**config.mk**
```make
export PLATFORM = ihp-sg13g2
export DESIGN_NAME = sum_accumulator
export DESIGN_NICKNAME = d
export VERILOG_FILES = /design/src/rtl/sum_accumulator_pkg.sv /design/src/rtl/sum_accumulator.sv
export SDC_FILE = /design/constraint.sdc
export NUM_CORES = 1
export LEC_CHECK = 0
export BUFFER_PORTS_ARGS = -buffer_cell sg13g2_buf_2
export CORE_AREA = 30 30 146 149
export CTS_BUF_LIST = sg13g2_buf_16
export DETAILED_ROUTE_END_ITERATION = 8
export DIE_AREA = 0 0 176 179
export GPL_TIMING_DRIVEN = 0
export PLACE_DENSITY_LB_ADDON = 0.2
export SYNTH_ARGS = -nofsm -noshare
export SYNTH_HDL_FRONTEND = slang
export SYNTH_SLANG_ARGS = --single-unit
```
**constraint.sdc**
```tcl
create_clock -name clk -period 3.1 [get_ports clk]
set_input_delay 0.31 -clock clk [delete_from_list [all_inputs] [get_ports clk]]
set_output_delay 0.31 -clock clk [all_outputs]
set_load 0.05 [all_outputs]
```
**src/rtl/sum_accumulator_pkg.sv**
```systemverilog
// Shared types and helpers for the block sum accumulator.
// Latency: n/a (declarations only).
// Backpressure: n/a.
package sum_accumulator_pkg;

    // Block FSM states: waiting for a first sample, summing, holding a result.
    typedef enum logic [1:0] {
        IDLE  = 2'd0,
        ACCUM = 2'd1,
        DONE  = 2'd2
    } state_e;

    // Accumulator width that holds 2^cnt_w samples of (n+1) bits without wrapping.
    function automatic int acc_width(input int n, input int cnt_w);
        return n + 1 + cnt_w;
    endfunction

endpackage

```
**src/rtl/sum_accumulator.sv**
```systemverilog
// Sums a programmable-length block of {carry, sum} adder samples and tracks the block peak.
// Latency: out_valid rises on the edge after the last sample transfer.
// Backpressure: in_ready low while a result waits; one bubble cycle separates blocks.
module sum_accumulator
    import sum_accumulator_pkg::*;
#(
    parameter int N          = 8,
    parameter int CNT_W      = 8,
    localparam int ACC_W     = acc_width(N, CNT_W)
) (
    input  logic             clk,
    input  logic             rst,
    input  logic             clear,
    input  logic             in_valid,
    output logic             in_ready,
    input  logic             carry_in,
    input  logic [N-1:0]     sum_in,
    input  logic [CNT_W-1:0] count,
    output logic             out_valid,
    input  logic             out_ready,
    output logic [ACC_W-1:0] acc_out,
    output logic [N:0]       peak_out,
    output logic             busy
);

    localparam logic [CNT_W:0] CNT_ONE  = (CNT_W+1)'(1);
    // count==0 encodes a full block of 2^CNT_W samples.
    localparam logic [CNT_W:0] CNT_FULL = {1'b1, {CNT_W{1'b0}}};

    state_e           state_q, state_d;
    logic [ACC_W-1:0] acc_q,   acc_d;
    logic [N:0]       peak_q,  peak_d;
    logic [CNT_W:0]   cnt_q,   cnt_d;
    logic [CNT_W:0]   tgt_q,   tgt_d;

    logic [N:0]       sample;
    logic [ACC_W-1:0] sample_ext;
    logic [CNT_W:0]   tgt_new;
    logic [CNT_W:0]   cnt_inc;
    logic             xfer;

    assign sample     = {carry_in, sum_in};
    assign sample_ext = ACC_W'(sample);
    assign tgt_new    = (count == '0) ? CNT_FULL : {1'b0, count};
    assign cnt_inc    = cnt_q + CNT_ONE;
    assign xfer       = in_valid && in_ready;

    // State register; reset abandons any block in progress.
    always_ff @(posedge clk or negedge rst) begin
        if (!rst) begin
            state_q <= IDLE;
        end else begin
            state_q <= state_d;
        end
    end

    // Next-state logic; clear wins over any transfer or handshake.
    always_comb begin
        state_d = state_q;
        if (clear) begin
            state_d = IDLE;
        end else begin
            case (state_q)
                IDLE: begin
                    if (xfer) begin
                        state_d = (tgt_new == CNT_ONE) ? DONE : ACCUM;
                    end
                end
                ACCUM: begin
                    if (xfer && (cnt_inc == tgt_q)) begin
                        state_d = DONE;
                    end
                end
                DONE: begin
                    if (out_ready) begin
                        state_d = IDLE;
                    end
                end
                default: state_d = IDLE;
            endcase
        end
    end

    // Handshake and status outputs decoded purely from the state register.
    always_comb begin
        in_ready  = 1'b1;
        out_valid = 1'b0;
        busy      = 1'b1;
        case (state_q)
            IDLE:    busy = 1'b0;
            ACCUM:   ;
            DONE: begin
                in_ready  = 1'b0;
                out_valid = 1'b1;
            end
            default: busy = 1'b0;
        endcase
    end

    // Datapath next-state: first sample seeds the block, later ones accumulate.
    always_comb begin
        acc_d  = acc_q;
        peak_d = peak_q;
        cnt_d  = cnt_q;
        tgt_d  = tgt_q;
        if (clear) begin
            acc_d  = '0;
            peak_d = '0;
            cnt_d  = '0;
            tgt_d  = '0;
        end else if (xfer) begin
            if (state_q == IDLE) begin
                acc_d  = sample_ext;
                peak_d = sample;
                cnt_d  = CNT_ONE;
                tgt_d  = tgt_new;
            end else begin
                acc_d  = acc_q + sample_ext;
                peak_d = (sample > peak_q) ? sample : peak_q;
                cnt_d  = cnt_inc;
            end
        end
    end

    // Datapath registers; results hold after handoff until the next block starts.
    always_ff @(posedge clk or negedge rst) begin
        if (!rst) begin
            acc_q  <= '0;
            peak_q <= '0;
            cnt_q  <= '0;
            tgt_q  <= '0;
        end else begin
            acc_q  <= acc_d;
            peak_q <= peak_d;
            cnt_q  <= cnt_d;
            tgt_q  <= tgt_d;
        end
    end

    assign acc_out  = acc_q;
    assign peak_out = peak_q;

endmodule
```
**ihp-sg13g2_excerpts/config.mk**
```make
# Some lines of ihp-sg13g2/config.mk
# A value set with ?= is a default, which the design's own settings replace.
export DONT_USE_CELLS += \
sg13g2_lgcp_1 \
sg13g2_sighold \
sg13g2_slgcp_1 \
sg13g2_dfrbp_2
export IO_PLACER_V ?= Metal2
export IO_PLACER_H ?= Metal3
export MIN_ROUTING_LAYER    ?= Metal2
export MAX_ROUTING_LAYER    ?= Metal5
```
**ihp-sg13g2_excerpts/tech.lef**
```lef
# Some lines of ihp-sg13g2/lef/sg13g2_tech.lef
LAYER Metal2
  TYPE ROUTING ;
  DIRECTION VERTICAL ;
  PITCH 0.48 ;
  WIDTH 0.20 ;
END Metal2
LAYER Metal3
  TYPE ROUTING ;
  DIRECTION HORIZONTAL ;
  PITCH 0.42 ;
  WIDTH 0.20 ;
END Metal3
LAYER Metal4
  TYPE ROUTING ;
  DIRECTION VERTICAL ;
  PITCH 0.48 ;
  WIDTH 0.20 ;
END Metal4
LAYER Metal5
  TYPE ROUTING ;
  DIRECTION HORIZONTAL ;
  PITCH 0.42 ;
  WIDTH 0.20 ;
END Metal5
# Some lines of ihp-sg13g2/lef/sg13g2_stdcell.lef
SITE CoreSite
  CLASS CORE ;
  SIZE 0.48 BY 3.78 ;
END CoreSite
```
**ihp-sg13g2_excerpts/setRC.tcl**
```tcl
# Some lines of ihp-sg13g2/setRC.tcl
# Resistance in kohm and capacitance in pF, per um of wire. Final timing uses extracted values instead.
set_layer_rc -layer Metal2 -resistance 2.53519E-03 -capacitance 1.69121E-04
set_layer_rc -layer Metal3 -resistance 1.54329E-03 -capacitance 1.82832E-04
set_layer_rc -layer Metal4 -resistance 6.31424E-04 -capacitance 1.66454E-04
set_layer_rc -layer Metal5 -resistance 6.84051E-04 -capacitance 8.57431E-05
set_wire_rc -signal -resistance 2.07259E-03 -capacitance 1.73072E-04
set_wire_rc -clock -resistance 2.48603E-03 -capacitance 1.44812E-04
```
**ihp-sg13g2_excerpts/cells.lib**
```liberty
/* An excerpt, not the whole library; the values are those that the flow read. It holds, for a
   selection of cell families, the type with the most instances after synthesis. Some cells of the
   worst setup path after synthesis are included. Some of that path's arcs have their delay table,
   in full. Of an arc's conditions, only those that set its delay on the path are kept. Other cells,
   attributes and tables are omitted. */
/* ihp-sg13g2/lib/sg13g2_stdcell_typ_1p20V_25C.lib */
library (sg13g2_stdcell_typ_1p20V_25C) {
  delay_model : table_lookup;
  capacitive_load_unit (1,pf);
  leakage_power_unit : "1pW";
  time_unit : "1ns";
  voltage_unit : "1V";
  input_threshold_pct_fall : 50;
  input_threshold_pct_rise : 50;
  nom_temperature : 25;
  nom_voltage : 1.2;
  output_threshold_pct_fall : 50;
  output_threshold_pct_rise : 50;
  slew_lower_threshold_pct_fall : 20;
  slew_lower_threshold_pct_rise : 20;
  slew_upper_threshold_pct_fall : 80;
  slew_upper_threshold_pct_rise : 80;
  operating_conditions (sg13g2_stdcell_typ_1p20V_25C) {
    process : 1;
    temperature : 25;
    voltage : 1.2;
  }
  lu_table_template (TIMING_DELAY_7x7ds1) {
    variable_1 : input_net_transition;
    variable_2 : total_output_net_capacitance;
  }
  cell (sg13g2_a22oi_1) {
    area : 10.8486;
    pin (Y) {
      direction : "output";
      function : "!((A1*A2)+(B1*B2))";
      timing () {
        related_pin : "A2";
        timing_sense : negative_unate;
        timing_type : combinational;
        when : "(A1 * B1)";
        cell_fall (TIMING_DELAY_7x7ds1) {
          index_1 ("0.0186, 0.0966, 0.174, 0.3294, 0.6408, 1.263, 2.5074");
          index_2 ("0.001, 0.0234, 0.039, 0.0648, 0.108, 0.18, 0.3");
          values ( \
            "0.0483823, 0.143352, 0.207556, 0.313234, 0.489833, 0.783476, 1.27286", \
            "0.0785711, 0.180684, 0.24529, 0.35105, 0.527692, 0.821877, 1.31111", \
            "0.0991092, 0.213344, 0.280313, 0.387183, 0.563914, 0.857796, 1.34772", \
            "0.128457, 0.267354, 0.341973, 0.455268, 0.635353, 0.929886, 1.41931", \
            "0.169431, 0.35269, 0.443231, 0.572798, 0.768603, 1.07312, 1.56514", \
            "0.22376, 0.479604, 0.596449, 0.759849, 0.99071, 1.33081, 1.84813", \
            "0.296955, 0.653392, 0.818748, 1.03711, 1.3335, 1.7479, 2.33821" \
          );
        }
      }
    }
    pin (A1) {
      direction : "input";
      capacitance : 0.00310361;
      rise_capacitance : 0.00308057;
      fall_capacitance : 0.00312665;
    }
    pin (A2) {
      direction : "input";
      capacitance : 0.00309569;
      rise_capacitance : 0.00314706;
      fall_capacitance : 0.00304433;
    }
    pin (B1) {
      direction : "input";
      capacitance : 0.00303787;
      rise_capacitance : 0.00317505;
      fall_capacitance : 0.0029007;
    }
    pin (B2) {
      direction : "input";
      capacitance : 0.00301539;
      rise_capacitance : 0.00307879;
      fall_capacitance : 0.002952;
    }
  }
  cell (sg13g2_dfrbpq_1) {
    area : 48.9888;
    cell_leakage_power : 510.516;
    pin (Q) {
      direction : "output";
      function : "IQ";
      timing () {
        related_pin : "CLK";
        timing_sense : non_unate;
        timing_type : rising_edge;
        cell_rise (TIMING_DELAY_7x7ds1) {
          index_1 ("0.0186, 0.0966, 0.174, 0.3294, 0.6408, 1.263, 2.5074");
          index_2 ("0.001, 0.0234, 0.039, 0.0648, 0.108, 0.18, 0.3");
          values ( \
            "0.156312, 0.221556, 0.264872, 0.336742, 0.456284, 0.655461, 0.98727", \
            "0.193883, 0.259702, 0.303134, 0.374646, 0.494267, 0.693571, 1.02603", \
            "0.219552, 0.28525, 0.328671, 0.400172, 0.519756, 0.718981, 1.05283", \
            "0.258003, 0.323679, 0.367198, 0.438686, 0.558207, 0.75734, 1.0894", \
            "0.313349, 0.378983, 0.422406, 0.494019, 0.613563, 0.812697, 1.14462", \
            "0.389671, 0.455303, 0.498808, 0.570266, 0.689911, 0.889149, 1.22102", \
            "0.492522, 0.55849, 0.601935, 0.673454, 0.793027, 0.992345, 1.32417" \
          );
        }
      }
    }
    pin (CLK) {
      direction : "input";
      capacitance : 0.00276968;
      rise_capacitance : 0.00296935;
      fall_capacitance : 0.00253673;
    }
    pin (D) {
      direction : "input";
      capacitance : 0.00141962;
      rise_capacitance : 0.00140953;
      fall_capacitance : 0.00142972;
    }
    pin (RESET_B) {
      direction : "input";
      capacitance : 0.00508666;
      rise_capacitance : 0.00509659;
      fall_capacitance : 0.00507838;
    }
    ff (IQ,IQN) {
      clear : "RESET_B'";
      clocked_on : "CLK";
      next_state : "D";
    }
  }
  cell (sg13g2_inv_1) {
    area : 5.4432;
    cell_leakage_power : 63.0032;
    pin (Y) {
      direction : "output";
      function : "!(A)";
    }
    pin (A) {
      direction : "input";
      capacitance : 0.00286745;
      rise_capacitance : 0.0029192;
      fall_capacitance : 0.00281571;
    }
  }
  cell (sg13g2_o21ai_1) {
    area : 9.072;
    cell_leakage_power : 126.64;
    pin (Y) {
      direction : "output";
      function : "!((A1+A2)*B1)";
    }
    pin (A1) {
      direction : "input";
      capacitance : 0.00337155;
      rise_capacitance : 0.00346418;
      fall_capacitance : 0.00327892;
    }
    pin (A2) {
      direction : "input";
      capacitance : 0.0033406;
      rise_capacitance : 0.00352754;
      fall_capacitance : 0.00315366;
    }
    pin (B1) {
      direction : "input";
      capacitance : 0.00320963;
      rise_capacitance : 0.00329962;
      fall_capacitance : 0.00311964;
    }
  }
  cell (sg13g2_or4_1) {
    area : 14.5152;
    pin (X) {
      direction : "output";
      function : "(A+B+C+D)";
      timing () {
        related_pin : "D";
        timing_sense : positive_unate;
        timing_type : combinational;
        cell_fall (TIMING_DELAY_7x7ds1) {
          index_1 ("0.0186, 0.0966, 0.174, 0.3294, 0.6408, 1.263, 2.5074");
          index_2 ("0.001, 0.0234, 0.039, 0.0648, 0.108, 0.18, 0.3");
          values ( \
            "0.140717, 0.227439, 0.269335, 0.331066, 0.429531, 0.590212, 0.856676", \
            "0.166576, 0.253652, 0.295168, 0.357419, 0.455544, 0.61642, 0.883114", \
            "0.190548, 0.278023, 0.319844, 0.382225, 0.48088, 0.641735, 0.908405", \
            "0.228767, 0.317814, 0.359922, 0.422907, 0.522306, 0.683671, 0.950641", \
            "0.28448, 0.377771, 0.420189, 0.482628, 0.582711, 0.744735, 1.0125", \
            "0.356484, 0.462667, 0.506908, 0.571073, 0.669032, 0.830473, 1.09893", \
            "0.458188, 0.582065, 0.629707, 0.696459, 0.79715, 0.960207, 1.22607" \
          );
        }
      }
    }
    pin (A) {
      direction : "input";
      capacitance : 0.00258785;
      rise_capacitance : 0.00260102;
      fall_capacitance : 0.00257468;
    }
    pin (B) {
      direction : "input";
      capacitance : 0.00249715;
      rise_capacitance : 0.00253225;
      fall_capacitance : 0.00246206;
    }
    pin (C) {
      direction : "input";
      capacitance : 0.00246439;
      rise_capacitance : 0.00251537;
      fall_capacitance : 0.00241342;
    }
    pin (D) {
      direction : "input";
      capacitance : 0.00238229;
      rise_capacitance : 0.00248657;
      fall_capacitance : 0.00227801;
    }
  }
}
```
# Use of the excerpt's cells after synthesis

Instances and area:

| cell                          | count | area of all instances (um2) |
|---|---|---|
| dfrbpq_1                      | 46    | 2,253.5 |
| o21ai_1                       | 45    | 408.2 |
| inv_1                         | 39    | 212.3 |
| a22oi_1                       | 23    | 249.5 |
| or4_1                         | 6     | 87.1 |
| types not in the excerpt (25) | 264   | 2,683.5 |
| total                         | 423   | 5,894.1 |

# Cell delays on the worst setup path before layout

OpenSTA, ideal clock, no wires.

Path type: register -> register
Clock arrival at the launching flip-flop: 0.0000 ns

Arcs:

| cell     | pins     | edges        | slew at the input (ns) | load (pF) | arc delay (ns) | output arrival (ns) |
|---|---|---|---|---|---|---|
| dfrbpq_1 | CLK to Q | rise to rise | 0.0000                 | 0.0587    | 0.3107         | 0.3107 |
| buf_8    | A to X   | rise to rise | 0.2446                 | 0.0206    | 0.1426         | 0.4534 |
| a22oi_1  | A2 to Y  | rise to fall | 0.0345                 | 0.0023    | 0.0600         | 0.5134 |
| or4_1    | D to X   | fall to fall | 0.0728                 | 0.0036    | 0.1686         | 0.6820 |
| buf_4    | A to X   | fall to fall | 0.0439                 | 0.0116    | 0.0820         | 0.7640 |
| a221oi_1 | B1 to Y  | fall to rise | 0.0250                 | 0.0096    | 0.1751         | 0.9390 |
| a22oi_1  | B2 to Y  | rise to fall | 0.1900                 | 0.0036    | 0.0916         | 1.0307 |
| buf_4    | A to X   | fall to fall | 0.0807                 | 0.0213    | 0.1064         | 1.1371 |
| nand2b_1 | A_N to Y | fall to fall | 0.0330                 | 0.0036    | 0.0795         | 1.2167 |
| buf_4    | A to X   | fall to fall | 0.0431                 | 0.0234    | 0.0898         | 1.3064 |
| a221oi_1 | B1 to Y  | fall to rise | 0.0334                 | 0.0051    | 0.1373         | 1.4438 |
| mux2_1   | S to X   | rise to fall | 0.1360                 | 0.0014    | 0.1841         | 1.6278 |

Arrival: 1.6278 ns
Required time: 2.9780 ns
Setup slack: 1.3502 ns

==> results.md <==
- Worst EP required: between 3 and 4 ns
- Via count: 3295
- Metal2 wire length: between 7000 and 8000 microns
- Synth Warn #: 1
- Max-slew violation count: 0
- Port-buffer cells: 41
- Synth top area cells: dfrbpq_1 38%, o21ai_1 6.9%, nand2_1 4.6%
- Status: complete, no violations
- Leakage: 452 nW
- Tapcells: 0
- Comb pwr share: between 10% and 20%
- Metal4 Routed Length: 601 microns
- Seq pwr share: 50.6%
- Pwr Density: 246 nW/um^2
- Die Area: 31500 sq um
- WS Path Type: reg2reg
- Area grow syn2layout: 16.4%
- Critical Path AT: approximately 1.8 ns
- Total Wirelength: 13900 microns
- Iteration-0 DRC Markers: 156
- Chip height: 179 microns
- Final Skew: roughly 0.002 ns
- Unrepaired setup endpoints after global routing: no
- Setup TNS: 0 ns
- Crit share post-route: 57.1%
- Hold slack final: 0.308 ns
- Largest net degree at the start of global routing: 9
- Top_reg_cell synth: dfrbpq_1
- Layout Nets: 521
- Clock share of power: 36.3%
- Vias in the first global route: 3192
- Register area share after synthesis: between 30% and 40%
- Seq cells post-synth: 46
- Fraction of layout cells with a size suffix above 1: 13.2%
- Max-fanout violation count: 0
- Number of fill cells: 814
- Setup ws final: around 1.3 ns
- Post-route antenna net violation count: 0
- Cell area after synthesis: 5890 sq um
- Total Power: approximately 1.7 mW
- Area leader, netlist: dfrbpq_1
- Clk root buf: buf_16
- Core area: 13600 sq um
- Final hold viol count: 0
- # DRC: 0
- Pre-CTS setup slack: 1.19 ns
- Switching Share: 20.4%
- GPL Wtd Cong: 0.526
- Number of core rows: 31
- Slew @ Worst Pin: 0.362 ns
- Max cap viols: 0
- Crit Path Max Fanout: 8
- WL Metal3: 6200 microns
- Post-CTS Resized: 0
- Post-route cell area: 6860 sq um
- Fmax: approximately 570 MHz
- Final HPWL DP: 10800 microns
- IR Drop Worst-Case VDD: approximately 4500 uV
- GRT Total Usage: 5.97%
- Total grt overflow: 0
- Yosys top cell area share: 38.2%
- Setup crit end kind: register
- Initial Util: 43.5%
- Max_slew headroom: 85.5%
- Net Sw Power: ~340 uW
- Count leader, synth: dfrbpq_1
- Synthesized net count: 445
- Internal: 1.34 mW
- Vias/cell: 6.60
- Tmin final: between 1.5 and 2 ns
- Unique masters post-synth: 30
- Finish-stage setup viols: 0
- Cts bufs inserted: 9
- Routed len/inst: between 20 and 30 microns
- Min-delay worst type: reg2reg
- First-pass iteration count of the detailed router: 4
- Overall die width: 176 microns
- Later-pin clock latency in the skew report: 0.16 ns
- CTS sink cnt: 46
- First-pass GRT wire length: 21500 microns
- # diodes: 0
- DP Area: 6440 sq um
- Cells after Synth: 423
- Clock buffer depth: 2
- Clock-pin slew on the worst setup and hold paths: 0.02 ns
- Synthesized area per cell: 13.9 sq um
- Synth top cells by count: 46 x dfrbpq_1, 45 x o21ai_1, 39 x inv_1
- Ports: 51
- Crit start category: register
- Post-CTS setup buffers: 0
- TritonCTS clock tree: built
- Post-CTS Hold Buffers: 0
- Initial antenna violation count: 0
- H-Tree Level Count: 3
## logic make-up after synthesis
logic type	synth area share [%]
mux	3.69
xor+xnor	4.43
flops	38.2
compound gates	19.3
buf+inv	9.97
simple gates	24.4
## worst paths after layout
| path | startpoint | to | slack, ns | cells after the start |
|---|---|---|---|---|
| min in group asynchronous | rst | peak_out[5] | 0.48 | 2 |
| worst max register to register | state_q[0] | tgt_q[5] | 1.33 | 9 |
| max in group asynchronous | rst | cnt_q[0] | 2.10 | 4 |
| worst max-delay path | state_q[0] | tgt_q[5] | 1.33 | 9 |
| worst min-delay path | peak_out[4] | peak_out[4] | 0.31 | 2 |
| worst min register to register | peak_out[4] | peak_out[4] | 0.31 | 2 |
## per-stage QoR
step / util, % / cells
floorplan: - / 423
global placement: 46.2 / 464
detailed placement: 47.5 / 488
CTS: 50.6 / 499
global route: 50.6 / 499
finish: 50.6 / 499
## worst max-delay path: stages, from the launching register on
cell      delay, ns
dfrbpq_1       0.16
buf_1          0.13
nand2b_1       0.15
nand2_1        0.23
nand2_1        0.24
nand2_1        0.25
buf_2          0.15
buf_1          0.16
a22oi_1        0.13
inv_1          0.05
## power groups by stage
| stage | registers (mW) | logic (mW) | clock network (mW) |
|---|---|---|---|
| global route | 0.856 | 0.243 | 0.639 |
| finish | 0.853 | 0.222 | 0.611 |
| global placement | 0.858 | 0.209 | 0 |
| CTS | 0.853 | 0.223 | 0.617 |
| detailed placement | 0.859 | 0.222 | 0 |
| floorplan | 0.885 | 0.123 | 0 |
## area by class of cell
cell class | count | area [sq um] | share of cell area [%]
Multi-Input combinational cell | 301 | 3050 | 44.5
Sequential cell | 46 | 2250 | 32.8
Timing Repair Buffer | 65 | 546 | 7.96
Clock buffer | 9 | 408 | 5.95
Buffer | 37 | 376 | 5.47
Inverter | 39 | 212 | 3.09
Clock inverter | 2 | 10.9 | 0.159
## layout by cell type (no fill, tap or decap)
master,count
a21oi_1,23
and4_1,1
nor3_1,10
xnor2_1,14
buf_1,46
a21o_1,11
a22oi_1,23
nand3_1,16
or3_1,1
or2_1,4
nand2_1,37
nor4_1,10
xor2_1,4
and3_1,1
or4_1,6
nand2b_1,13
nand4_1,7
nand3b_1,8
buf_8,4
mux2_1,12
buf_4,4
buf_16,9
nor3_2,1
dfrbpq_1,46
nor2_1,33
buf_2,48
and2_1,9
a221oi_1,9
nor2b_1,3
inv_1,41
o21ai_1,45
## layer usage
metal	track usage [%]	part of all wire, %
Metal3	9.34	45
Metal2	15.3	51
Metal4	0	4.3
Metal5	0	0
## state kept, by name, indices dropped and copies added, names as in the netlist
register  cells
acc_out      17
state_q       2
tgt_q         9
peak_out      9
cnt_q         9
No activity file was read; power rests on OpenSTA's default activity.
